The PDK used here is IHP SG13G2 with a modified .lib file: the timing, capacitance and power values were changed, while the .lef, .gds and wire RC files are unchanged. All results below are for the modified .lib, and differ from what the original PDK gives.

**config.mk**
```make
export PLATFORM = ihp-sg13g2
export DESIGN_NAME = alu_cmd_sequencer
export DESIGN_NICKNAME = d
export VERILOG_FILES = /design/src/rtl/alu_cmd_sequencer.sv
export SDC_FILE = /design/constraint.sdc
export NUM_CORES = 1
export LEC_CHECK = 0
export ABC_AREA = 1
export ABC_CLOCK_PERIOD_IN_PS = 1890
export BUFFER_PORTS_ARGS = -buffer_cell sg13g2_buf_2
export CORE_AREA = 18 18 84 103
export CTS_CLUSTER_DIAMETER = 120
export DETAILED_ROUTE_END_ITERATION = 6
export DIE_AREA = 0 0 102 121
export HOLD_SLACK_MARGIN = 0.06
export LIB_FILES = /design/modified/sg13g2_stdcell_typ_1p20V_25C.lib
export PLACE_DENSITY = 0.78
export RECOVER_POWER = 25
export SLEW_MARGIN = 10
export SYNTH_ARGS = -nofsm -noshare
export SYNTH_HDL_FRONTEND = slang
export SYNTH_SLANG_ARGS = --single-unit
```
**constraint.sdc**
```tcl
create_clock -name clk -period 1.89 [get_ports clk]
set_input_delay 0.378 -clock clk [delete_from_list [all_inputs] [get_ports clk]]
set_output_delay 0.378 -clock clk [all_outputs]
set_load 0.02 [all_outputs]
```
**src/rtl/alu_cmd_sequencer.sv**
```systemverilog
// alu_cmd_sequencer
//   Front-end for the 4-bit combinational ALU. It takes one command at a time
//   over cmd_valid/cmd_ready and drives the operands and opcode onto alu_*.
//   After SETTLE clock edges it captures {alu_co, alu_c} and returns the result
//   over rsp_valid/rsp_ready.
//
// Ports
//   clk, rst_n             clock; synchronous active-low reset
//   cmd_valid/cmd_ready    command handshake; cmd_a, cmd_b, cmd_op are the payload
//   alu_a/alu_b/alu_op     outputs to the ALU inputs, held stable until the next accept
//   alu_c/alu_co           ALU result inputs
//   rsp_valid/rsp_ready    response handshake; rsp_c, rsp_co, rsp_err are the payload
//   busy                   high while an operation is in flight (WAIT or RESP)
//   op_count               completed response handshakes, wraps modulo 2^CNTW
module alu_cmd_sequencer #(
    parameter int W      = 4,
    parameter int OPW    = 3,
    parameter int SETTLE = 1,
    parameter int CNTW   = 8
) (
    input  logic            clk,
    input  logic            rst_n,
    input  logic            cmd_valid,
    output logic            cmd_ready,
    input  logic [W-1:0]    cmd_a,
    input  logic [W-1:0]    cmd_b,
    input  logic [OPW-1:0]  cmd_op,
    output logic [W-1:0]    alu_a,
    output logic [W-1:0]    alu_b,
    output logic [OPW-1:0]  alu_op,
    input  logic [W-1:0]    alu_c,
    input  logic            alu_co,
    output logic            rsp_valid,
    input  logic            rsp_ready,
    output logic [W-1:0]    rsp_c,
    output logic            rsp_co,
    output logic            rsp_err,
    output logic            busy,
    output logic [CNTW-1:0] op_count
);

    typedef enum logic [1:0] {IDLE, WAIT, RESP} state_t;

    // Counter is loaded with SETTLE-1 so capture lands exactly SETTLE edges after accept.
    localparam logic [3:0]      SETTLE_LD = 4'(SETTLE - 1);
    localparam logic [OPW-1:0]  OP_LAST   = OPW'(4);
    localparam logic [CNTW-1:0] CNT_ONE   = CNTW'(1);

    state_t     state, state_nxt;
    logic [3:0] settle_cnt;
    logic       accept;
    logic       illegal;

    assign cmd_ready = (state == IDLE) && rst_n;
    assign busy      = (state != IDLE);
    assign accept    = cmd_valid && cmd_ready;
    assign illegal   = (alu_op > OP_LAST);

    always_comb begin
        state_nxt = state;
        case (state)
            IDLE:    if (accept)            state_nxt = WAIT;
            WAIT:    if (settle_cnt == 4'd0) state_nxt = RESP;
            RESP:    if (rsp_ready)         state_nxt = IDLE;
            default:                        state_nxt = IDLE;
        endcase
    end

    always_ff @(posedge clk) begin
        if (!rst_n) begin
            state      <= IDLE;
            alu_a      <= '0;
            alu_b      <= '0;
            alu_op     <= '0;
            rsp_c      <= '0;
            rsp_co     <= 1'b0;
            rsp_err    <= 1'b0;
            rsp_valid  <= 1'b0;
            settle_cnt <= 4'd0;
            op_count   <= '0;
        end else begin
            state <= state_nxt;
            case (state)
                IDLE: begin
                    if (accept) begin
                        alu_a      <= cmd_a;
                        alu_b      <= cmd_b;
                        alu_op     <= cmd_op;
                        settle_cnt <= SETTLE_LD;
                    end
                end
                WAIT: begin
                    if (settle_cnt != 4'd0) begin
                        settle_cnt <= settle_cnt - 4'd1;
                    end else begin
                        // Illegal opcodes still drive the ALU, but whatever it
                        // produces is masked so consumers see a clean zero result.
                        rsp_c     <= illegal ? '0 : alu_c;
                        rsp_co    <= illegal ? 1'b0 : alu_co;
                        rsp_err   <= illegal;
                        rsp_valid <= 1'b1;
                    end
                end
                RESP: begin
                    if (rsp_ready) begin
                        rsp_valid <= 1'b0;
                        op_count  <= op_count + CNT_ONE;
                    end
                end
                default: ;
            endcase
        end
    end

endmodule

```
**ihp-sg13g2_excerpts/config.mk**
```make
# From ihp-sg13g2/config.mk (excerpt)
# The design's config.mk overrides what is set with ?=.
export DONT_USE_CELLS += \
sg13g2_lgcp_1 \
sg13g2_sighold \
sg13g2_slgcp_1 \
sg13g2_dfrbp_2
export IO_PLACER_V ?= Metal2
export IO_PLACER_H ?= Metal3
export CORE_MARGIN ?= 17.5
export PLACE_DENSITY ?= 0.65
export MIN_ROUTING_LAYER    ?= Metal2
export MAX_ROUTING_LAYER    ?= Metal5
```
**ihp-sg13g2_excerpts/tech.lef**
```lef
# From ihp-sg13g2/lef/sg13g2_tech.lef (excerpt)
LAYER Metal1
  TYPE ROUTING ;
  DIRECTION HORIZONTAL ;
  PITCH 0.42 ;
  WIDTH 0.16 ;
END Metal1
LAYER Metal2
  TYPE ROUTING ;
  DIRECTION VERTICAL ;
  PITCH 0.48 ;
  WIDTH 0.20 ;
END Metal2
LAYER Metal3
  TYPE ROUTING ;
  DIRECTION HORIZONTAL ;
  PITCH 0.42 ;
  WIDTH 0.20 ;
END Metal3
LAYER Metal4
  TYPE ROUTING ;
  DIRECTION VERTICAL ;
  PITCH 0.48 ;
  WIDTH 0.20 ;
END Metal4
LAYER Metal5
  TYPE ROUTING ;
  DIRECTION HORIZONTAL ;
  PITCH 0.42 ;
  WIDTH 0.20 ;
END Metal5
# From ihp-sg13g2/lef/sg13g2_stdcell.lef (excerpt)
SITE CoreSite
  CLASS CORE ;
  SIZE 0.48 BY 3.78 ;
END CoreSite
```
**ihp-sg13g2_excerpts/setRC.tcl**
```tcl
# From ihp-sg13g2/setRC.tcl (excerpt)
# kohm/um and pF/um, for estimates until the routed wires are extracted.
set_layer_rc -layer Metal2 -resistance 2.53519E-03 -capacitance 1.69121E-04
set_layer_rc -layer Metal3 -resistance 1.54329E-03 -capacitance 1.82832E-04
set_layer_rc -layer Metal4 -resistance 6.31424E-04 -capacitance 1.66454E-04
set_layer_rc -layer Metal5 -resistance 6.84051E-04 -capacitance 8.57431E-05
set_wire_rc -signal -resistance 2.07259E-03 -capacitance 1.73072E-04
set_wire_rc -clock -resistance 2.48603E-03 -capacitance 1.44812E-04
```
**ihp-sg13g2_excerpts/modified/cells.lib**
```liberty
/* modified .lib: these are not the original PDK's values */
/* An excerpt, not the whole library; the values are the modified ones that the flow read. Cells:
   for some kinds of gate, the type with the most instances after synthesis (run 1). It also covers
   part of the worst setup path after synthesis (run 1). Some of that path's arcs have their delay
   table, with only the index points near the path's slews and loads. The other tables are samples,
   cut to their first index points. Everything else is left out. */
/* /design/modified/sg13g2_stdcell_typ_1p20V_25C.lib (modified) */
library (sg13g2_stdcell_typ_1p20V_25C) {
  delay_model : table_lookup;
  capacitive_load_unit (1,pf);
  leakage_power_unit : "1pW";
  time_unit : "1ns";
  voltage_unit : "1V";
  nom_voltage : 1.2;
  power_lut_template (POWER_7x7ds1) {
    variable_1 : input_transition_time;
    variable_2 : total_output_net_capacitance;
  }
  lu_table_template (TIMING_DELAY_7x7ds1) {
    variable_1 : input_net_transition;
    variable_2 : total_output_net_capacitance;
  }
  power_lut_template (passive_POWER_7x1ds1) {
    variable_1 : input_transition_time;
  }
  cell (sg13g2_a21oi_1) {
    area : 9.072;
    cell_leakage_power : 169.426;
    pin (Y) {
      direction : "output";
      function : "!((A1*A2)+B1)";
      max_capacitance : 0.3;
      timing () {
        related_pin : "A1";
        timing_sense : negative_unate;
        timing_type : combinational;
        cell_rise (TIMING_DELAY_7x7ds1) {
          index_1 ("0.0186, 0.0966, 0.174");
          index_2 ("0.001, 0.0234");
          values ( \
            "0.0328371, 0.125092", \
            "0.0508535, 0.147813", \
            "0.0607156, 0.166916" \
          );
        }
      }
    }
    pin (A1) {
      direction : "input";
      capacitance : 0.00226044;
    }
    pin (A2) {
      direction : "input";
      capacitance : 0.00228712;
    }
    pin (B1) {
      direction : "input";
      capacitance : 0.00215872;
    }
  }
  cell (sg13g2_and2_1) {
    area : 9.072;
    cell_leakage_power : 185.774;
    pin (X) {
      direction : "output";
      function : "(A*B)";
      max_capacitance : 0.3;
      timing () {
        related_pin : "A";
        timing_sense : positive_unate;
        timing_type : combinational;
        cell_rise (TIMING_DELAY_7x7ds1) {
          index_1 ("0.0186, 0.0966, 0.174");
          index_2 ("0.001, 0.0234");
          values ( \
            "0.0609937, 0.124275", \
            "0.0906082, 0.154785", \
            "0.110042, 0.174979" \
          );
        }
      }
    }
    pin (A) {
      direction : "input";
      capacitance : 0.00241543;
    }
    pin (B) {
      direction : "input";
      capacitance : 0.00240931;
    }
  }
  cell (sg13g2_buf_1) {
    area : 7.2576;
    cell_leakage_power : 193.055;
    pin (X) {
      direction : "output";
      function : "A";
      max_capacitance : 0.3;
    }
    pin (A) {
      direction : "input";
      capacitance : 0.00165227;
    }
  }
  cell (sg13g2_buf_2) {
    area : 9.072;
    pin (X) {
      direction : "output";
      function : "A";
      max_capacitance : 0.6;
      timing () {
        related_pin : "A";
        timing_sense : positive_unate;
        timing_type : combinational;
        cell_rise (TIMING_DELAY_7x7ds1) {
          index_1 ("0.0186, 0.0966, 0.174");
          index_2 ("0.001, 0.0468");
          values ( \
            "0.0319589, 0.0719351", \
            "0.0532998, 0.0938921", \
            "0.0671078, 0.108545" \
          );
        }
      }
    }
    pin (A) {
      direction : "input";
      capacitance : 0.00191206;
    }
  }
  cell (sg13g2_dfrbpq_1) {
    area : 48.9888;
    cell_leakage_power : 801.51;
    pin (Q) {
      direction : "output";
      function : "IQ";
      max_capacitance : 0.3;
      timing () {
        related_pin : "CLK";
        timing_sense : non_unate;
        timing_type : rising_edge;
        cell_rise (TIMING_DELAY_7x7ds1) {
          index_1 ("0.0186, 0.0966, 0.174");
          index_2 ("0.001, 0.0234");
          values ( \
            "0.117234, 0.166167", \
            "0.145412, 0.194776", \
            "0.164664, 0.213938" \
          );
        }
      }
    }
    pin (CLK) {
      direction : "input";
      capacitance : 0.00218805;
      internal_power () {
        rise_power (passive_POWER_7x1ds1) {
          index_1 ("0.0186, 0.0966");
          values ( \
            "0.00850604, 0.00820859" \
          );
        }
      }
    }
    pin (D) {
      direction : "input";
      capacitance : 0.0011215;
    }
    pin (RESET_B) {
      direction : "input";
      capacitance : 0.00401846;
    }
    ff (IQ,IQN) {
      clear : "RESET_B'";
      clocked_on : "CLK";
      next_state : "D";
    }
  }
  cell (sg13g2_inv_1) {
    area : 5.4432;
    cell_leakage_power : 127.266;
    pin (Y) {
      direction : "output";
      function : "!(A)";
      max_capacitance : 0.3;
      internal_power () {
        related_pin : "A";
        rise_power (POWER_7x7ds1) {
          index_1 ("0.0186, 0.0966");
          index_2 ("0.001, 0.0234");
          values ( \
            "0.00126025, 0.0016206", \
            "0.00125987, 0.00142001" \
          );
        }
      }
    }
    pin (A) {
      direction : "input";
      capacitance : 0.00240866;
    }
  }
  cell (sg13g2_inv_4) {
    area : 10.8864;
    pin (Y) {
      direction : "output";
      function : "!(A)";
      max_capacitance : 1.2;
      timing () {
        related_pin : "A";
        timing_sense : negative_unate;
        timing_type : combinational;
        cell_fall (TIMING_DELAY_7x7ds1) {
          index_1 ("0.0186, 0.0966");
          index_2 ("0.001, 0.0936");
          values ( \
            "0.0107346, 0.0475954", \
            "0.021107, 0.0776668" \
          );
        }
      }
    }
    pin (A) {
      direction : "input";
      capacitance : 0.00942572;
    }
  }
  cell (sg13g2_nand3_1) {
    area : 9.072;
    cell_leakage_power : 166.523;
    pin (Y) {
      direction : "output";
      function : "!(A*B*C)";
      max_capacitance : 0.3;
      timing () {
        related_pin : "A";
        timing_sense : negative_unate;
        timing_type : combinational;
        cell_rise (TIMING_DELAY_7x7ds1) {
          index_1 ("0.0186, 0.0966");
          index_2 ("0.001, 0.0234, 0.039");
          values ( \
            "0.0194701, 0.0679343, 0.100796", \
            "0.0374636, 0.1006, 0.134518" \
          );
        }
      }
      internal_power () {
        related_pin : "C";
        rise_power (POWER_7x7ds1) {
          index_1 ("0.0186, 0.0966");
          index_2 ("0.001, 0.0234, 0.039");
          values ( \
            "0.00197911, 0.00198914, 0.00195581", \
            "0.00180045, 0.00189936, 0.00189448" \
          );
        }
      }
    }
    pin (A) {
      direction : "input";
      capacitance : 0.00270698;
    }
    pin (B) {
      direction : "input";
      capacitance : 0.00282892;
    }
    pin (C) {
      direction : "input";
      capacitance : 0.00280042;
    }
  }
  cell (sg13g2_nor2_1) {
    area : 7.2576;
    cell_leakage_power : 87.8989;
    pin (Y) {
      direction : "output";
      function : "!(A+B)";
      max_capacitance : 0.3;
      timing () {
        related_pin : "A";
        timing_sense : negative_unate;
        timing_type : combinational;
        cell_rise (TIMING_DELAY_7x7ds1) {
          index_1 ("0.0186, 0.0966");
          index_2 ("0.0234, 0.039");
          values ( \
            "0.138334, 0.210157", \
            "0.163232, 0.235297" \
          );
        }
      }
    }
    pin (A) {
      direction : "input";
      capacitance : 0.00288865;
    }
    pin (B) {
      direction : "input";
      capacitance : 0.00277311;
    }
  }
  cell (sg13g2_o21ai_1) {
    area : 9.072;
    cell_leakage_power : 129.173;
    pin (Y) {
      direction : "output";
      function : "!((A1+A2)*B1)";
      max_capacitance : 0.3;
      timing () {
        related_pin : "A1";
        timing_sense : negative_unate;
        timing_type : combinational;
        cell_rise (TIMING_DELAY_7x7ds1) {
          index_1 ("0.0186, 0.0966");
          index_2 ("0.001, 0.0234, 0.039");
          values ( \
            "0.062831, 0.210209, 0.311125", \
            "0.0896274, 0.24067, 0.341852" \
          );
        }
      }
    }
    pin (A1) {
      direction : "input";
      capacitance : 0.00276467;
    }
    pin (A2) {
      direction : "input";
      capacitance : 0.00273929;
    }
    pin (B1) {
      direction : "input";
      capacitance : 0.0026319;
    }
  }
  cell (sg13g2_tiehi) {
    area : 7.2576;
    cell_leakage_power : 111.487;
    pin (L_HI) {
      direction : "output";
      function : "1";
    }
  }
}
```
# results with the modified .lib
; ---- The excerpt's cells in the synthesized netlist (run 1)
[synth_cell_usage]
columns = lib_cell, n, area_um2
row1 = dfrbpq_1, 32, 1567.6
row2 = inv_1, 22, 119.8
row3 = nor2_1, 16, 116.1
row4 = nand3_1, 14, 127.0
row5 = o21ai_1, 13, 117.9
row6 = a21oi_1, 8, 72.6
row7 = buf_1, 4, 29.0
row8 = inv_4, 2, 21.8
row9 = buf_2, 2, 18.1
row10 = and2_1, 1, 9.1
row11 = tiehi, 1, 7.3
row12 = other types (10), 42, 415.3
row13 = total, 157, 2621.6

; ---- Cell delays on the worst setup path before layout (run 1)
; OpenSTA, ideal clock, no wires.
[synth_launch]
kind = input-to-output
input_arrival_ns = 0.3780
[synth_arcs]
columns = lib_cell, pins, edge_in_out, in_slew_ns, fanout, load_pF, cell_delay_ns
row1 = buf_2, A->X, rise->rise, 0.0000, 6, 0.0229, 0.0459
row2 = inv_4, A->Y, rise->fall, 0.0325, 10, 0.0304, 0.0254
row3 = nor2_1, A->Y, fall->rise, 0.0206, 2, 0.0253, 0.1479
[synth_capture]
t_arrival_ns = 0.5973
required_ns = 1.5120
path_slack_ns = 0.9147

# results with the modified .lib
==> results.json, run 1 <==
{
  "viasPerCell": 4.80,
  "gp_congestion": 0.515,
  "cp-endpoint": "cmd_ready",
  "rows": 22,
  "fp.dieH_um": 121,
  "grt.overflow.total": 0,
  "grt_max_degree": 9,
  "crit_type": "in -> out",
  "power_per_cell_area_nw_per_um2": 319,
  "synth_most_common_cell": "dfrbpq_1",
  "min_path_type": "reg -> reg",
  "clock_latency_ps": 110,
  "period_share": 0.504,
  "endpoint_kind": "output port",
  "fin_hold_ws_ps": 206,
  "slew_headroom": 0.930,
  "grt_pass1_wl_mm": 7.49,
  "cts_resized": 0,
  "netlist_area_um2": 2620,
  "n_antenna_cell": 0,
  "critPathLaunchType": "input pin",
  "yosys-top-cells-area": "dfrbpq_1 (60%), nand3_1 (4.8%), inv_1 (4.6%)",
  "ctsRootBufferMaster": "buf_4",
  "finClkSkew_ps": 3.27,
  "synth_common_cells": "dfrbpq_1 (32), inv_1 (22), nor2_1 (16)",
  "metal4_length_um": 74,
  "r2r_start": "state[0]",
  "io_pins": 48,
  "syn_avg_cell_area_um2": 16.7,
  "drv_fanout": 0,
  "n_fill_cell": 322,
  "tns_ps": 0,
  "cp_max_fo": 8,
  "dr.pass1.iters": 4,
  "drive_gt1_frac": 0.224,
  "yosysSeqAreaShare": 0.598,
  "post-route-min-period_ps": 953,
  "synth_cell_types": 21,
  "postCtsSetupBuffers": 0,
  "drtAntennaViolNets": 0,
  "nNetsFinal": 268,
  "max_freq_mhz": 1050,
  "core-area_um2": 5470,
  "syn_to_final_growth_pct": 29.1,
  "wl_metal2_mm": 2.87,
  "synth_area_leader_cell": "dfrbpq_1",
  "yosys_warnings": 1,
  "die_w_um": 102,
  "drc": 0,
  "hpwl_mm": 3.93,
  "portBuffers": 47,
  "die_area_um2": 12300,
  "syn_inst": 157,
  "drt-wirelength-per-cell_um": 19.4,
  "slew_viol_final": 0,
  "ir_drop_v": 0.00746,
  "cts_buffers": 9,
  "clockBufferDepth": 2,
  "clk_pin_slew_ps": 20,
  "synth_top_area_frac": 0.598,
  "reg2reg_depth": 8,
  "rsz0062_at_grt": "false",
  "htreeDepth": 3,
  "holdBufCountCts": 0,
  "cts_tree": "done",
  "start_util": 0.479,
  "ys_ff_latch": 32,
  "required_ps": 1510,
  "power.leakage_nw": 255,
  "ff2ff_setup_slack_ps": 1150,
  "tightest_slew_ps": 176,
  "wl_mm": 4.78,
  "final_hold_viol_count": 0,
  "finalSetupViolations": 0,
  "cp-startpoint": "rst_n",
  "synth_flop_cell": "dfrbpq_1",
  "status": "finished, final reports clean",
  "worstPathArrival_ps": 580,
  "tap_cells": 0,
  "vias": 1180,
  "antenna_found_initial": 0,
  "wl_metal3_mm": 1.84,
  "worstReg2RegEnd": "alu_a[2]",
  "clkSinkCount": 32,
  "grt_use_total": 0.0587,
  "cap_violations": 0,
  "drt_iter0_markers": 53,
  "grt_pass1_vias": 1199
}
[final cells by class]
cell class              count  area [um2]  area share
multi-input cells          94         855       0.252
inverters                  24         142      0.0418
repair buffers             55         459       0.136
tie cells                  32         232      0.0686
flip-flops and latches     32        1570       0.463
clock buffers               9         131      0.0386
[cell families (layout without fill, tap and decap cells)]
kind of cell / Yosys count / in the layout / share of synthesized area
and+or+nand+nor: 68 / 68 / 0.234
AOI/OAI and AO/OA: 26 / 26 / 0.0934
other: 1 / 32 / 0.00277
DFF: 32 / 32 / 0.598
buffers and inverters: 30 / 88 / 0.0720
[state kept, by name, indices dropped and copies added, names as in the netlist]
name,flops
alu_b,4
settle_cnt,4
rsp_err,1
op_count,8
rsp_c,4
alu_a,4
rsp_valid,1
alu_op,3
state,2
rsp_co,1
[layout by cell type (no fill, tap or decap), drive strengths merged]
| master | count |
|---|---|
| nand3 | 14 |
| buf | 64 |
| nand3b | 1 |
| a21oi | 8 |
| inv | 24 |
| nor2 | 20 |
| a22oi | 5 |
| nand4 | 2 |
| nor2b | 7 |
| tiehi | 32 |
| and2 | 1 |
| dfrbpq | 32 |
| nor3 | 9 |
| nand2 | 14 |
| o21ai | 13 |
[power breakdown]
part	switching [mW]	internal, mW
clock	0.129	0.122
sequential	0.00906	0.734
combinational	0.0582	0.0277
[metal layers]
metal	part of all wire	global-route usage	vias up
Metal1	-	-	678
Metal2	0.60	0.168	490
Metal3	0.38	0.0808	12
Metal4	0.015	0	0
Metal5	0	0	-
[worst min path at each step]
stage               cells after the start  slack, ps          start            end
finish                                  2        210  settle_cnt[3]  settle_cnt[3]
global route                            2        220  settle_cnt[3]  settle_cnt[3]
CTS                                     2        210      rsp_valid      rsp_valid
detailed placement                      2        200      rsp_valid      rsp_valid
global placement                        2        200  settle_cnt[3]  settle_cnt[3]
floorplan                               2        190  settle_cnt[3]  settle_cnt[3]
[per-stage QoR]
step	total power, mW	setup WS (ps)	cells	cell area, um2	utilization
global route	1.13	915	246	3390	0.619
floorplan	0.798	915	188	2850	-
CTS	1.09	932	246	3410	0.624
global placement	0.834	919	237	3280	0.601
finish	1.08	937	246	3390	0.619
detailed placement	0.837	904	237	3280	0.601
[critical path: stages]
cell and delay, ps:
buf_2 40, inv_4 30, nor2_1 70, buf_2 70
Note: power is estimated with default switching activity, not from simulation.
==> run 2, diff against run 1 <==
- ABC_CLOCK_PERIOD_IN_PS: 1890 -> 900
- clock period: 1.89 -> 0.9 ns (I/O delays scaled with it)
# results with the modified .lib
==> results.json, run 2 (synthesis gave the netlist of run 1 again) <==
{
  "vias": 1168,
  "core-area_um2": 5470,
  "n_antenna_cell": 0,
  "start_util": 0.479,
  "n_fill_cell": 312,
  "drtAntennaViolNets": 0,
  "finalSetupViolations": 0,
  "tns_ps": 0,
  "drt-wirelength-per-cell_um": 19.4,
  "cts_resized": 0,
  "use_metal4": 0,
  "seqCellArea_um2": 1570,
  "path_cells": "nand3_1 > nor3_2 > nand2_2 > nor2b_2 > nor2_2 > nor2_2",
  "p_sw_uw": 405,
  "critPathSlowestCell": "dfrbpq_1",
  "drc": 0,
  "endpoint_kind": "register",
  "power_per_cell_area_nw_per_um2": 665,
  "required_ps": 920,
  "gp_congestion": 0.498,
  "max_freq_mhz": 1430,
  "die_w_um": 102,
  "ctsRootBufferMaster": "buf_4",
  "largest_register_ffs": 8,
  "place_area_um2": 3300,
  "cap_violations": 0,
  "clk_pin_slew_ps": 20,
  "grt_use_total": 0.0575,
  "post-route-min-period_ps": 698,
  "antenna_found_initial": 0,
  "htreeDepth": 3,
  "cp_common_cell": "nor2_2",
  "rows": 22,
  "grt_max_degree": 9,
  "mostFrequentLayoutCells": "dfrbpq_1 (32), tiehi (32), buf_2 (32)",
  "layoutNonFillerInstCount": 248,
  "drv_fanout": 0,
  "grt_pass1_wl_mm": 7.41,
  "fp.dieH_um": 121,
  "worst_slack_ps": 202,
  "rsz0062_at_grt": "false",
  "wl_mm": 4.80,
  "slew_viol_final": 0,
  "status": "finished, final reports clean",
  "cts_buffers": 9,
  "slew_headroom": 0.939,
  "clkSinkCount": 32,
  "critPathLaunchType": "register",
  "ir_drop_v": 0.00584,
  "post-place-cells": 239,
  "switching_share": 0.179,
  "use_metal3": 0.0782,
  "nNetsFinal": 270,
  "tightest_slew_ps": 154,
  "dr.pass1.iters": 4,
  "cp_max_fo": 4,
  "clockBufferDepth": 2,
  "worstPathArrival_ps": 720,
  "grt.busiest_layer": "Metal2",
  "period_share": 0.775,
  "hpwl_mm": 3.93,
  "metal2_usage": 0.166,
  "cpPeakStageDelay_ps": 150,
  "p_clk_frac": 0.229,
  "clock_latency_ps": 110,
  "syn_to_final_growth_pct": 29.8,
  "viasPerCell": 4.71,
  "p_comb_frac": 0.081,
  "fin_hold_ws_ps": 192,
  "finClkSkew_ps": 2.68,
  "postCtsSetupBuffers": 0,
  "io_pins": 48,
  "holdBufCountCts": 0,
  "post-route-util": 0.622,
  "grt.overflow.total": 0,
  "p_total_mw": 2.26,
  "tap_cells": 0,
  "drt_iter0_markers": 45,
  "power.leakage_nw": 257,
  "multiInputGateArea_um2": 858,
  "die_area_um2": 12300,
  "portBuffers": 47,
  "p_int_mw": 1.86,
  "drive_gt1_frac": 0.222,
  "grt_pass1_vias": 1216,
  "seqPwrFrac": 0.690,
  "dp_slack_ps": 154,
  "min_path_type": "in -> reg",
  "largest-register": "op_count",
  "cts_tree": "done",
  "crit_type": "reg -> reg",
  "final_hold_viol_count": 0,
  "fin_area_um2": 3400
}
-- run 2: path summary, 6_finish.rpt --
| kind | startpoint | end | slack [ps] | cells past startpoint |
|---|---|---|---|---|
| worst max-delay path | state[1] | op_count[6] | 200 | 6 |
| worst max register to register | state[1] | op_count[6] | 200 | 6 |
| worst min-delay path | cmd_op[1] | alu_op[1] | 190 | 3 |
| worst min register to register | settle_cnt[3] | settle_cnt[3] | 210 | 2 |
-- run 2: per-layer routing --
metal / routed length (um) / share of wire
Metal5: 36 / 0.0075
Metal4: 85 / 0.018
Metal3: 1830 / 0.38
Metal2: 2850 / 0.59
-- run 2: power by group through the flow --
stage | sequential, mW | combinational, mW | clock (mW)
2_1_floorplan | 1.60 | 0.0803 | 0
3_3_place_gp | 1.57 | 0.185 | 0
3_5_place_dp | 1.57 | 0.188 | 0
4_1_cts | 1.56 | 0.189 | 0.547
5_1_grt | 1.56 | 0.208 | 0.594
6_report | 1.56 | 0.183 | 0.519
-- run 2: critical path, delay by kind of cell (launching register included) --
kind / cells / cell delay [ps]
AND/OR/NAND/NOR: 6 / 470
flip-flops: 1 / 150
-- run 2: final cells by class --
cell class	count	area share
sequential	32	0.461
clock buffer	9	0.0384
tie	32	0.0683
multi-input combinational	94	0.252
timing repair buffer	57	0.139
inverter	24	0.0416
==> run 3, diff against run 2 <==
- ABC_CLOCK_PERIOD_IN_PS: 900 -> 800
- clock period: 0.9 -> 0.8 ns (I/O delays scaled with it)
# results with the modified .lib
==> results.json, run 3 (synthesis gave the netlist of run 1 again) <==
{
  "wl_mm": 4.69,
  "cts_tree": "done",
  "drc": 0,
  "final_hold_viol_count": 0,
  "status": "finished, final reports clean",
  "vias": 1189,
  "n_antenna_cell": 0,
  "ff2ff_setup_slack_ps": 130,
  "ir_drop_v": 0.00697,
  "clock_latency_ps": 110,
  "r2r_start": "state[1]",
  "drt-wirelength-per-cell_um": 18.9,
  "period_share": 0.841,
  "die_area_um2": 12300,
  "tightest_slew_ps": 130,
  "hpwl_mm": 3.84,
  "drive_gt1_frac": 0.222,
  "clockBufferDepth": 2,
  "crit_type": "reg -> reg",
  "layoutNonFillerInstCount": 248,
  "holdBufCountCts": 0,
  "gp_congestion": 0.496,
  "cap_violations": 0,
  "power_per_cell_area_nw_per_um2": 751,
  "ctsRootBufferMaster": "buf_4",
  "clkSinkCount": 32,
  "die_w_um": 102,
  "cp_max_fo": 4,
  "hold_end": "alu_a[1]",
  "fp.dieH_um": 121,
  "required_ps": 820,
  "clk_pin_slew_ps": 20,
  "dr.pass1.iters": 4,
  "grt_max_degree": 9,
  "nNetsFinal": 270,
  "min_path_type": "in -> reg",
  "antenna_found_initial": 0,
  "portBuffers": 47,
  "viasPerCell": 4.79,
  "rows": 22,
  "reg2reg_depth": 6,
  "start_util": 0.479,
  "post-route-util": 0.622,
  "min-delay-start": "cmd_a[1]",
  "finalSetupViolations": 0,
  "cts_resized": 0,
  "max_freq_mhz": 1490,
  "largest-register": "op_count",
  "drtAntennaViolNets": 0,
  "tns_ps": 0,
  "holdPathStages": 3,
  "worstReg2RegEnd": "op_count[2]",
  "core-area_um2": 5470,
  "drv_fanout": 0,
  "htreeDepth": 3,
  "tap_cells": 0,
  "postCtsSetupBuffers": 0,
  "drt_iter0_markers": 39,
  "io_pins": 48,
  "slew_headroom": 0.948,
  "finClkSkew_ps": 1.12,
  "power.leakage_nw": 256,
  "critPathLaunchType": "register",
  "worstPathArrival_ps": 690,
  "rsz0062_at_grt": "false",
  "grt.overflow.total": 0,
  "cts_buffers": 9,
  "post-place-cells": 239,
  "endpoint_kind": "register",
  "mostFrequentLayoutCells": "dfrbpq_1 (32), tiehi (32), buf_2 (32)",
  "largest_register_ffs": 8,
  "grt_pass1_wl_mm": 7.48,
  "grt_use_total": 0.0576,
  "post-route-min-period_ps": 673,
  "grt_pass1_vias": 1193,
  "slew_viol_final": 0,
  "syn_to_final_growth_pct": 29.8
}
-- run 3: cell counts in the layout (fill, tap and decap cells not counted) --
No cell type changed its count.
-- run 3: where the power goes --
part / switching (mW) / internal, mW
registers: 0.0216 / 1.74
logic: 0.137 / 0.0658
clock network: 0.307 / 0.288
total: 0.466 / 2.09
-- run 3: critical path, cell delays in order, from the launching register on --
cell and delay, ps:
dfrbpq_1 150, nand3_1 130, buf_1 70, nor2b_2 50, and2_1 100, nor2_1 30
nor3_1 50
-- run 3: per-stage QoR --
stage	power, mW	instance area (um2)	setup WS, ps	hold WS (ps)
after CTS	2.58	3430	118	164
after detailed placement	1.98	3300	90.4	212
after global placement	1.97	3300	110	202
after global routing	2.67	3400	17.3	163
final	2.56	3400	127	170
after floorplan	1.89	2850	88.3	189
-- run 3: worst max-delay path by stage --
stage                       start            end  slack, ps  cells after the start
detailed placement          rst_n  settle_cnt[1]         90                      8
global placement            rst_n  settle_cnt[1]        110                      8
CTS                 settle_cnt[0]        rsp_err        120                      7
global route        settle_cnt[0]        rsp_err         20                      7
finish                   state[1]    op_count[2]        130                      6
floorplan                state[0]  settle_cnt[1]         90                      8
-- run 3: per-layer routing --
layer	routed length (um)	global-route usage	vias up
Metal5	0	0	-
Metal4	52	0	0
Metal3	1850	0.0794	12
Metal2	2780	0.165	489
Metal1	-	-	688
-- run 3: final cells by class --
type | count | area [um2]
flip-flops and latches | 32 | 1570
repair buffers | 57 | 472
clock buffers | 9 | 131
tie cells | 32 | 232
inverters | 24 | 142
fillers | 317 | 2070
multi-input cells | 94 | 858
